### src/rtl/keypad_scanner.sv
// 3x4 matrix keypad scanner for the alarm clock: column strobe, per-frame row decode,
// frame-level debounce FSM and a valid/ack handshake toward the clock control logic.
module keypad_scanner #(
  parameter int SCAN_DIV = 4,
  parameter int DEBOUNCE = 3
) (
  input  logic       clk,
  input  logic       reset,
  input  logic [3:0] rows,
  output logic [2:0] columns,
  output logic [3:0] key_code,
  output logic       key_valid,
  input  logic       key_ack,
  output logic       key_held,
  output logic       overrun
);

  localparam int DW = (SCAN_DIV > 1) ? $clog2(SCAN_DIV) : 1;
  localparam int CW = $clog2(DEBOUNCE + 1) + 1;
  localparam logic [DW-1:0] DWELL_LAST = DW'(SCAN_DIV - 1);
  localparam logic [CW-1:0] DEB_N = CW'(DEBOUNCE);

  typedef enum logic [1:0] {S_IDLE, S_DEB, S_HELD} state_t;

  logic [DW-1:0] r_dwell;
  logic [1:0]    r_col;
  logic [1:0]    r_acc_n;
  logic [3:0]    r_acc_code;
  logic          r_frm_vld;
  logic [1:0]    r_frm_n;
  logic [3:0]    r_frm_code;
  state_t        r_state;
  logic [3:0]    r_cand;
  logic [CW-1:0] r_cnt;
  logic [CW-1:0] r_rcnt;
  logic [3:0]    r_key_code;
  logic          r_key_valid;
  logic          r_key_held;
  logic          r_overrun;

  logic [3:0] w_low;
  logic [2:0] w_nsamp;
  logic [2:0] w_sum;
  logic [1:0] w_n_tot;
  logic [1:0] w_row;
  logic [3:0] w_code;
  logic       w_last;
  logic       w_frm_key;
  logic       w_frm_none;
  logic       w_accept;
  logic [3:0] w_acc_code;

  function automatic logic [3:0] f_decode(input logic [1:0] row, input logic [1:0] col);
    logic [3:0] code;
    case (row)
      2'd0:    code = (col == 2'd0) ? 4'd11 : ((col == 2'd1) ? 4'd0 : 4'd10);
      2'd1:    code = 4'd9 - {2'b00, col};
      2'd2:    code = 4'd6 - {2'b00, col};
      default: code = 4'd3 - {2'b00, col};
    endcase
    return code;
  endfunction

  assign w_low   = ~rows;
  assign w_nsamp = {2'b00, w_low[0]} + {2'b00, w_low[1]} + {2'b00, w_low[2]} + {2'b00, w_low[3]};
  assign w_sum   = {1'b0, r_acc_n} + w_nsamp;
  // Low-row count only needs to distinguish none / one / several across the frame.
  assign w_n_tot = (w_sum >= 3'd2) ? 2'd2 : w_sum[1:0];
  assign w_last  = (r_dwell == DWELL_LAST);

  always_comb begin
    w_row = 2'd0;
    for (int i = 3; i >= 0; i--) begin
      if (w_low[i]) w_row = 2'(i);
    end
  end

  assign w_code = (r_acc_n == 2'd0) ? f_decode(w_row, r_col) : r_acc_code;

  always_ff @(posedge clk) begin
    if (reset) begin
      r_dwell    <= '0;
      r_col      <= 2'd0;
      r_acc_n    <= 2'd0;
      r_acc_code <= 4'd0;
      r_frm_vld  <= 1'b0;
      r_frm_n    <= 2'd0;
      r_frm_code <= 4'd0;
    end else begin
      r_frm_vld <= 1'b0;
      if (w_last) begin
        r_dwell <= '0;
        if (r_col == 2'd2) begin
          r_col      <= 2'd0;
          r_frm_vld  <= 1'b1;
          r_frm_n    <= w_n_tot;
          r_frm_code <= w_code;
          r_acc_n    <= 2'd0;
          r_acc_code <= 4'd0;
        end else begin
          r_col      <= r_col + 2'd1;
          r_acc_n    <= w_n_tot;
          r_acc_code <= w_code;
        end
      end else begin
        r_dwell <= r_dwell + 1'b1;
      end
    end
  end

  assign columns    = ~(3'b001 << r_col);
  assign w_frm_key  = r_frm_vld && (r_frm_n == 2'd1);
  assign w_frm_none = r_frm_vld && (r_frm_n == 2'd0);
  assign w_acc_code = (r_state == S_IDLE) ? r_frm_code : r_cand;

  always_comb begin
    w_accept = 1'b0;
    if (w_frm_key) begin
      if (r_state == S_IDLE && DEBOUNCE == 1) w_accept = 1'b1;
      else if (r_state == S_DEB && r_frm_code == r_cand && (r_cnt + 1'b1) >= DEB_N) w_accept = 1'b1;
    end
  end

  always_ff @(posedge clk) begin
    if (reset) begin
      r_state     <= S_IDLE;
      r_cand      <= 4'd0;
      r_cnt       <= '0;
      r_rcnt      <= '0;
      r_key_code  <= 4'd0;
      r_key_valid <= 1'b0;
      r_key_held  <= 1'b0;
      r_overrun   <= 1'b0;
    end else begin
      if (r_frm_vld) begin
        case (r_state)
          S_IDLE: begin
            if (w_frm_key) begin
              r_cand  <= r_frm_code;
              r_cnt   <= CW'(1);
              r_rcnt  <= '0;
              r_state <= (DEBOUNCE == 1) ? S_HELD : S_DEB;
            end
          end
          S_DEB: begin
            if (w_frm_key && r_frm_code == r_cand) begin
              if (r_cnt < DEB_N) r_cnt <= r_cnt + 1'b1;
              if (w_accept) begin
                r_state <= S_HELD;
                r_rcnt  <= '0;
              end
            end else begin
              r_state <= S_IDLE;
              r_cnt   <= '0;
            end
          end
          S_HELD: begin
            if (w_frm_none) begin
              if ((r_rcnt + 1'b1) >= DEB_N) begin
                r_state    <= S_IDLE;
                r_rcnt     <= '0;
                r_cnt      <= '0;
                r_key_held <= 1'b0;
              end else begin
                r_rcnt <= r_rcnt + 1'b1;
              end
            end else begin
              r_rcnt <= '0;
            end
          end
          default: r_state <= S_IDLE;
        endcase
      end
      // An ack landing on the accept cycle consumes the old key, not the new one.
      if (w_accept) begin
        r_key_code  <= w_acc_code;
        r_key_valid <= 1'b1;
        r_key_held  <= 1'b1;
        r_overrun   <= r_key_valid && !key_ack;
      end else if (key_ack && r_key_valid) begin
        r_key_valid <= 1'b0;
        r_overrun   <= 1'b0;
      end
    end
  end

  assign key_code  = r_key_code;
  assign key_valid = r_key_valid;
  assign key_held  = r_key_held;
  assign overrun   = r_overrun;

endmodule

### config.mk
export PLATFORM = asap7
export DESIGN_NAME = keypad_scanner
export DESIGN_NICKNAME = d
export VERILOG_FILES = /design/src/rtl/keypad_scanner.sv
export SDC_FILE = /design/constraint.sdc
export NUM_CORES = 1
export LEC_CHECK = 0
export ABC_AREA = 0
export BUFFER_PORTS_ARGS = -buffer_cell BUFx2_ASAP7_75t_R
export CAP_MARGIN = 10
export CELL_PAD_IN_SITES_DETAIL_PLACEMENT = 0
export CELL_PAD_IN_SITES_GLOBAL_PLACEMENT = 1
export CORE_MARGIN = 2
export CORE_UTILIZATION = 49
export CORNER = BC
export CTS_BUF_LIST = BUFx4_ASAP7_75t_R BUFx8_ASAP7_75t_R
export DETAILED_ROUTE_END_ITERATION = 7
export GPL_ROUTABILITY_DRIVEN = 1
export HOLD_SLACK_MARGIN = 15.0
export PLACE_DENSITY = 0.84
export SYNTH_ARGS = -nofsm -noshare
export SYNTH_HDL_FRONTEND = slang
export SYNTH_SLANG_ARGS = --single-unit
### constraint.sdc
# times in ps, capacitances in fF
create_clock -name clk -period 220 [get_ports clk]
set_clock_uncertainty 10 [all_clocks]
set_input_delay 44 -clock clk [delete_from_list [all_inputs] [get_ports clk]]
set_output_delay 44 -clock clk [all_outputs]
set_load 1 [all_outputs]
== Yosys cells after proc, flatten, opt, wreduce, memory -nomap -nowiden ==
Index checks and enable logic that the tools add are counted.
Word-level totals
  bits in registers: 36
  bits of input ports: 7
  output and inout bits: 10
  logic and storage cells: 119
Operators by class
  $add $sub $neg: 11
  $lt $le $gt $ge: 4
  eq/ne operators: 16
  shift-type cells: 1
  multiplexer cells: 42
  bitwise operators: 3
  reductions and logical operators: 27
Operators by type and width (count)
  $mux W3: 10
  $mux W2: 12
  $mux W4: 5
  $pmux W3 S3: 2
  $pmux W4 S3: 1
  $mux W1: 11
  $logic_not A2 Y1: 5
  $reduce_and A5 Y1: 2
  $reduce_bool A2 Y1: 5
  $ge A3 B2 Y1 const B: 3
  $eq A2 B1 Y1 const B: 4
  $eq A2 B2 Y1 const B: 4
  $ne A2 B2 Y1 const B: 4
  $logic_and A1 B1 Y1: 7
  $add A3 B1 Y3 const B: 2
  $pmux W2 S3: 1
  $reduce_and A6 Y1: 1
  $add A2 B1 Y2 const B: 2
  $eq A4 B4 Y1: 1
  $not A4 Y4: 1
  $reduce_and A4 Y1: 1
  $reduce_or A2 Y1: 2
  $sub A3 B2 Y4 const A: 1
  $sub A4 B2 Y4 const A: 1
  other kinds (16): 16

== Longest topological paths before layout ==
Gate-level depths: netlist of the first run.
  depth after elaboration: 9
  mapped depth: 7
  depth with buffers taken out: 6

== Worst setup path after synthesis of the first run ==
Ideal clock, no wire load.
  path type: reg-to-reg
  from: register r_cand[1]
  to: register r_key_code[3] (netlist: key_code[3])
  setup time: 15.2 ps
  arrival: 186.9 ps
  slack: 8.0 ps
  cell stages (with the launch flop): 7
  clock period less this slack: 212.0 ps
  cell sequence: DFFHQNx1 -> XOR2x2 -> OR5x1 -> OR4x2 -> BUFx6f -> NAND2x1 -> OA211x2
On the way
  word-level cells in the longest chain between the ends: 5
Ends and longest elaborated chain
  start: declaration: line 33  | logic [3:0] r_cand;
  start signal: assignment: line 139  | r_cand <= r_frm_code;
  $eq A4 B4 Y1: line 120  | else if (r_state == S_DEB && r_frm_code == r_cand && (r_cnt + 1'b1) >= DEB_N) w_accept = 1'b1;
  $logic_and A1 B1 Y1 (2 in series): line 120
  $mux W1: line 120
  $mux W1: line 118  | if (w_frm_key) begin
  end signal: assignment: line 176  | r_key_code <= w_acc_code;
  end: declaration: line 36  | logic [3:0] r_key_code;
No other way between the ends.
A chain may end at the register's enable or synchronous reset.

== Final worst setup path of the first run ==
  from: register r_frm_code[1]
  to: register r_key_code[2] (netlist: key_code[2])
On the way
  word-level cells in the longest chain between the ends: 5
Ends and longest elaborated chain
  start: declaration: line 31  | logic [3:0] r_frm_code;
  start signal: assignment: line 97  | r_frm_code <= w_code;
  $eq A4 B4 Y1: line 120
  $logic_and A1 B1 Y1 (2 in series): line 120
  $mux W1: line 120
  $mux W1: line 118
No other way between the ends.

==> key figures, run 1 <==
Worst hold path
  – Hold_sp: reset
  – Hold Path Depth: 3
  – Hold/Removal Path Class: in -> reg
  – Worst Hold End: key_held

Critical path
  – R2r startpoint: r_frm_code[1]
  – Worst Setup SP: r_frm_code[1]
  – Worst setup EP type: register
  – Critical path class: reg -> reg
  – R2R depth: 5
  – Crit-path max cell delay: 49 ps
  – CP required: 244 ps
  – Sum of buffers and inverters on the critical path: 0
  – Reg2Reg Setup Slack: 12 ps
  – Crit path DAT: 231 ps
  – Crit path max fanout: 12
  – Critical Path Stages: 5
  – Reg-to-reg endpoint: key_code[2]
  – Slowest cell on crit path: OR4x2
  – Critical-path cell list: XOR2x2, OR5x1, OR4x2, NAND2x1, OA211x2
  – Worst Setup Start Kind: register
  – Top cell family by delay on the critical path: simple AND/OR/NAND/NOR gates

Drt
  – DRT Pass-1 Iters: 3
  – M4 routed WL: 41 um
  – Routed Antenna Nets: 0
  – Post-Route WL: 487 um
  – Wire length on M2: 204 um
  – Starting DRT DRC Count: 39
  – Total number of vias: 2,026
  – WL/cell: 1.54 um
  – Routed M3 length: 232 um
  – Via/cell ratio: 6.39
  – Drc violations: 0

Clocking
  – CTS Sinks: 35
  – Post CTS Setup Buffer Count: 0
  – Root buffer cell: BUFx4
  – Clk slew on worst S/H paths: 17 ps
  – Num CTS Buffers: 5
  – Worst-Skew Late Latency: 41 ps
  – CTS tree: built
  – CTS Buffer Depth: 2
  – H-tree depth: 2

Global route
  – Largest net degree at the start of global routing: 22
  – GR Overflow Total: 0
  – Vias in the first global route: 1,851
  – First-pass GRT wire length: 811 um
  – GRT Util Overall: 4.39%

Timing
  – Worst slew margin: 70.8%
  – Unrepaired setup endpoints after global routing: no
  – Fmax: 4.81 GHz
  – Fin. max-slew vios: 0
  – Final hold violations: 0
  – Tmin final: 208 ps
  – Setup TNS Final: 0 ps
  – Final setup viols: 0
  – Final period util: 94.5%
  – Worst Tran Pin Value: 93.5 ps
  – Hold WS: 18.8 ps

Yosys
  – Mapped Avg Cell Area: 0.123 um^2
  – Warnings, synthesis: 1
  – Sequential-to-total area share from yosys stat: 34.5%
  – Area of the mapped netlist: 29.6 um^2
  – Seq cells post-synth: 35
  – Synth Net Count: 248
  – Cell count after synthesis: 241
  – Library cells used by synthesis: 32

Power
  – Peak VDD IR: 3070 uV
  – LEAKAGE: 21.7 nW
  – Cell Pwr Density: 14,000 nW/um^2

Place
  – Area after DPL: 32.0 um^2
  – Dpl hpwl: 381 um
  – # port buffers: 16
  – GP Congestion: 0.578

Die
  – Die H: 11.8 um
  – Die area: 138 um^2
  – Core ar.: 58.0 um^2
  – Row count: 28
  – Top Ports: 17
  – Die width: 11.8 um
  – Initial core utilization: 51.0%

Outcome
  – Status: completed

Final layout
  – Synth-to-Final Area Change: 11.3%
  – Most common cell after layout, fill and taps aside: DFFHQNx1
  – Finished Cell Area: 32.9 um^2
  – # diodes: 0
  – Share of layout cells above drive strength 1: 31.8%
  – Nets: 267
  – Commonest non-fill, non-tap cells in the layout: DFFHQNx1, INVx1, NAND2x1, BUFx2
  – Final core occ: 56.8%

Job
  – Max_cap viols: 0
==> registers in the layout, indices dropped and copies added (netlist names), 3 cells and up <==
register	count
r_cand	4
r_acc_code	4
r_frm_code	4
key_code	4
r_cnt	3
==> layout make-up <==
cell class,count,area (um^2)
fillers,321,25.1
multi-input cells,159,16.7
flip-flops and latches,35,10.2
repair buffers,28,2.20
well taps,56,1.63
inverters,31,1.36
clock buffers,6,0.685
clock inverters,2,0.131
==> worst register-to-register path, stage by stage (launching register included) <==
cell and delay [ps]:
DFFHQNx1 46, XOR2x2 24, OR5x1 37, OR4x2 49, NAND2x1 15, OA211x2 20
==> per-layer routing <==
layer	up-vias	part of all wire [%]	global-route usage, %
M1	870	-	-
M2	1076	42	9.30
M3	74	48	8.65
M4	6	8.4	2.12
M5	0	1.8	1.28
M6	0	0	0
M7	-	0	0
==> power breakdown <==
group,switching (mW),internal [mW]
Clock,0.0838,0.0786
Combinational,0.0252,0.0232
Sequential,0.00447,0.244
==> synth_stat cells, drive strengths merged <==
cell	count	area, um^2
NAND2	29	2.54
NOR3	1	0.160
OA31	1	0.219
OR2	2	0.175
AOI211	3	0.525
AOI22	1	0.146
DFFHQN	35	10.2
NOR2	10	0.875
AOI221	1	0.204
BUF	16	1.30
AND4	4	0.408
AND3	12	1.05
AND5	4	0.467
OR5	1	0.117
AO32	5	0.583
XNOR2	4	0.642
XOR2	4	0.642
INV	31	1.36
AOI21	2	0.233
AO21	16	1.40
OA21	8	0.816
AND2	9	0.787
OR3	8	0.700
OAI22	3	0.437
MAJ	1	0.131
OA211	16	1.87
OAI21	8	0.933
OR4	6	0.642
==> how the worst max path moves through the flow <==
stage	end	slack (ps)
final	key_code[2]	12
after global routing	key_code[1]	7
after CTS	key_code[1]	13
after detailed placement	key_code[2]	9
after global placement	key_code[2]	12
after floorplan	key_code[3]	8
==> timing repair <==
| item | 4_1_cts | 5_1_grt |
|---|---|---|
| hold buffers | 1 | 0 |
| hold endpoints to repair | 1 | 0 |
| gates resized for setup | 0 | 0 |
==> metrics by stage <==
stage | instances | power (mW) | worst slack (ps)
2_1_floorplan | 241 | 0.299 | 7.96
3_3_place_gp | 308 | 0.305 | 12.5
3_5_place_dp | 308 | 0.306 | 9.38
4_1_cts | 317 | 0.461 | 12.9
5_1_grt | 317 | 0.471 | 6.91
6_report | 317 | 0.459 | 12.2
==> logic make-up (layout without fill, tap and decap cells) <==
kind of cell / Yosys count / count (layout) / share of synthesized area (%)
adder cells (fa/ha/maj): 1 / 1 / 0.444
XOR/XNOR: 8 / 8 / 4.34
AND/OR/NAND/NOR: 86 / 86 / 26.8
flip-flops: 35 / 35 / 34.5
AO/OA/AOI/OAI: 64 / 64 / 24.9
buffers and inverters: 47 / 67 / 8.98
(Power assumes the default switching activity.)
==> run 2, diff against run 1 <==
CORE_MARGIN = 1   (was 2)
clock period = 235 ps   (was 220 ps; I/O delays follow)
==> run 2 against run 1 <==
Against the previous run:
- die area shrank 31%
- sequential power shrank 6%
- routed wire length shrank 5.3%
- critical endpoint is now key_code[3]
- highest routed layer unchanged
==> key figures, run 2 (synthesis results as in run 1) <==
Global route
  – GRT Util Overall: 6.30% (was 4.39%)
  – First-pass GRT wire length: 807 um (was 811 um)
  – Largest net degree at the start of global routing: 25 (was 22)
  – Global Route M3 Usage: 12.7% (was 8.65%)
  – Grt M2 use: 14.1% (was 9.30%)
  – GR Overflow Total: 0 (unchanged)
  – GR M4 Demand/Resource: 1.90% (was 2.12%)
  – Vias in the first global route: 1,878 (was 1,851)
  – Gr busiest metal: M2 (unchanged)

Die
  – Die H: 9.77 um (was 11.8 um)
  – Die width: 9.77 um (was 11.8 um)
  – Die area: 95.4 um^2 (was 138 um^2)
  – Core ar.: 58.4 um^2 (was 58.0 um^2)
  – Row count: 28 (unchanged)
  – Top Ports: 17 (unchanged)
  – Initial core utilization: 50.6% (was 51.0%)

Clocking
  – CTS Buffer Depth: 2 (unchanged)
  – Num CTS Buffers: 5 (unchanged)
  – Clk slew on worst S/H paths: 15 ps (was 17 ps)
  – Post CTS Setup Buffer Count: 0 (unchanged)
  – Worst-Skew Late Latency: 40 ps (was 41 ps)
  – H-tree depth: 2 (unchanged)
  – CTS tree: built (unchanged)
  – Root buffer cell: BUFx4 (unchanged)
  – CTS-repair resized insts: 0 (unchanged)
  – # hold bufs at CTS: 0 (was 1)
  – CTS Sinks: 35 (unchanged)

Timing
  – Final hold violations: 0 (unchanged)
  – Final WS setup: 20.9 ps (was 12.2 ps)
  – Final period util: 91.1% (was 94.5%)
  – Fin. max-slew vios: 0 (unchanged)
  – Final setup viols: 0 (unchanged)
  – Unrepaired setup endpoints after global routing: no (unchanged)
  – Worst slew margin: 65.7% (was 70.8%)
  – Setup TNS Final: 0 ps (unchanged)
  – Fmax: 4.67 GHz (was 4.81 GHz)
  – Tmin final: 214 ps (was 208 ps)
  – Worst Tran Pin Value: 110 ps (was 93.5 ps)

Critical path
  – Worst Setup Start Kind: register (unchanged)
  – Crit path DAT: 237 ps (was 231 ps)
  – Slowest cell on crit path: DFFHQNx1 (was OR4x2)
  – Crit-path max cell delay: 51 ps (was 49 ps)
  – Sum of buffers and inverters on the critical path: 0 (unchanged)
  – Critical path class: reg -> reg (unchanged)
  – CP required: 258 ps (was 244 ps)
  – Worst setup EP type: register (unchanged)
  – R2r startpoint: r_cand[1] (was r_frm_code[1])
  – Reg-to-reg endpoint: key_code[3] (was key_code[2])
  – Reg2Reg Setup Slack: 21 ps (was 12 ps)
  – Worst Setup SP: r_cand[1] (was r_frm_code[1])
  – Crit path max fanout: 12 (unchanged)
  – Top cell family by delay on the critical path: simple AND/OR/NAND/NOR gates (unchanged)
  – Critical-path cell list: XOR2x2, OR5x1, OR4x2, NAND2x1, OA211x2 (unchanged)
  – R2R depth: 5 (unchanged)

Power
  – LEAKAGE: 21.1 nW (was 21.7 nW)
  – Peak VDD IR: 2500 uV (was 3070 uV)
  – Cell Pwr Density: 13,000 nW/um^2 (was 14,000 nW/um^2)

Place
  – # port buffers: 16 (unchanged)
  – Placement Setup Slack: 19.4 ps (was 9.38 ps)
  – Dpl hpwl: 346 um (was 381 um)
  – GP Congestion: 0.563 (was 0.578)

Drt
  – Routed Antenna Nets: 0 (unchanged)
  – Drc violations: 0 (unchanged)
  – Total number of vias: 2,020 (was 2,026)
  – Starting DRT DRC Count: 46 (was 39)
  – Post-Route WL: 461 um (was 487 um)
  – WL/cell: 1.49 um (was 1.54 um)
  – DRT Pass-1 Iters: 4 (was 3)
  – Via/cell ratio: 6.52 (was 6.39)

Worst hold path
  – Worst Hold End: key_valid (was key_held)
  – Hold/Removal Path Class: in -> reg (unchanged)
  – Hold Path Depth: 3 (unchanged)
  – Hold_sp: key_ack (was reset)

Final layout
  – Register area: 10.2 um^2 (unchanged)
  – # diodes: 0 (unchanged)
  – Multi-input logic area: 16.7 um^2 (unchanged)
  – # fillers: 314 (was 321)
  – Nets: 261 (was 267)
  – Most common cell after layout, fill and taps aside: DFFHQNx1 (unchanged)
  – Commonest non-fill, non-tap cells in the layout: DFFHQNx1, INVx1, NAND2x1 (was DFFHQNx1, INVx1, NAND2x1, BUFx2)
  – Share of layout cells above drive strength 1: 29.9% (was 31.8%)
  – Synth-to-Final Area Change: 9.37% (was 11.3%)

Job
  – Max_cap viols: 0 (unchanged)

Outcome
  – Status: completed (unchanged)
==> run 2: routing by layer <==
metal	vias to the layer above	routed length, um
M1	857	-
M2	1087	196
M3	69	229
M4	7	26
M5	0	9
M6	0	0
M7	-	0
==> run 2: where the power goes <==
group          internal [mW]  switching, mW
Combinational         0.0206         0.0232
Clock                 0.0714         0.0726
Sequential             0.229        0.00415
==> run 2: area by class of cell <==
class,instances,share of cell area (%)
inverter,31,4.19
timing repair buffer,22,5.23
clock buffer,6,2.12
clock inverter,1,0.180
sequential,35,31.6
tap,56,5.05
multi-input combinational,159,51.6
==> run 2: metrics by stage <==
| step | power (mW) | cells | util [%] | cell area, um^2 | hold WS [ps] |
|---|---|---|---|---|---|
| 6_report | 0.421 | 310 | 55.4 | 32.3 | 15.9 |
| 5_1_grt | 0.431 | 310 | 55.4 | 32.3 | 15.4 |
| 4_1_cts | 0.423 | 310 | 55.4 | 32.3 | 15.4 |
| 3_5_place_dp | 0.285 | 303 | 54.1 | 31.6 | 25.3 |
| 3_3_place_gp | 0.285 | 303 | 54.1 | 31.6 | 25.3 |
| 2_1_floorplan | 0.280 | 241 | - | 29.6 | 24.4 |
==> run 2: worst max-delay path by stage <==
stage | to | slack, ps | depth (start not counted)
6_report | key_code[3] | 21 | 5
5_1_grt | key_code[3] | 16 | 5
4_1_cts | key_code[3] | 22 | 5
3_5_place_dp | key_code[3] | 19 | 5
3_3_place_gp | key_code[2] | 22 | 5
2_1_floorplan | key_code[3] | 23 | 6
==> run 2: worst reg2reg max path: cells and delay by family, from the launching register on <==
kind	cells	stage delay, ps
simple gates	3	101
flops	1	51
xor+xnor	1	25
compound gates	1	20
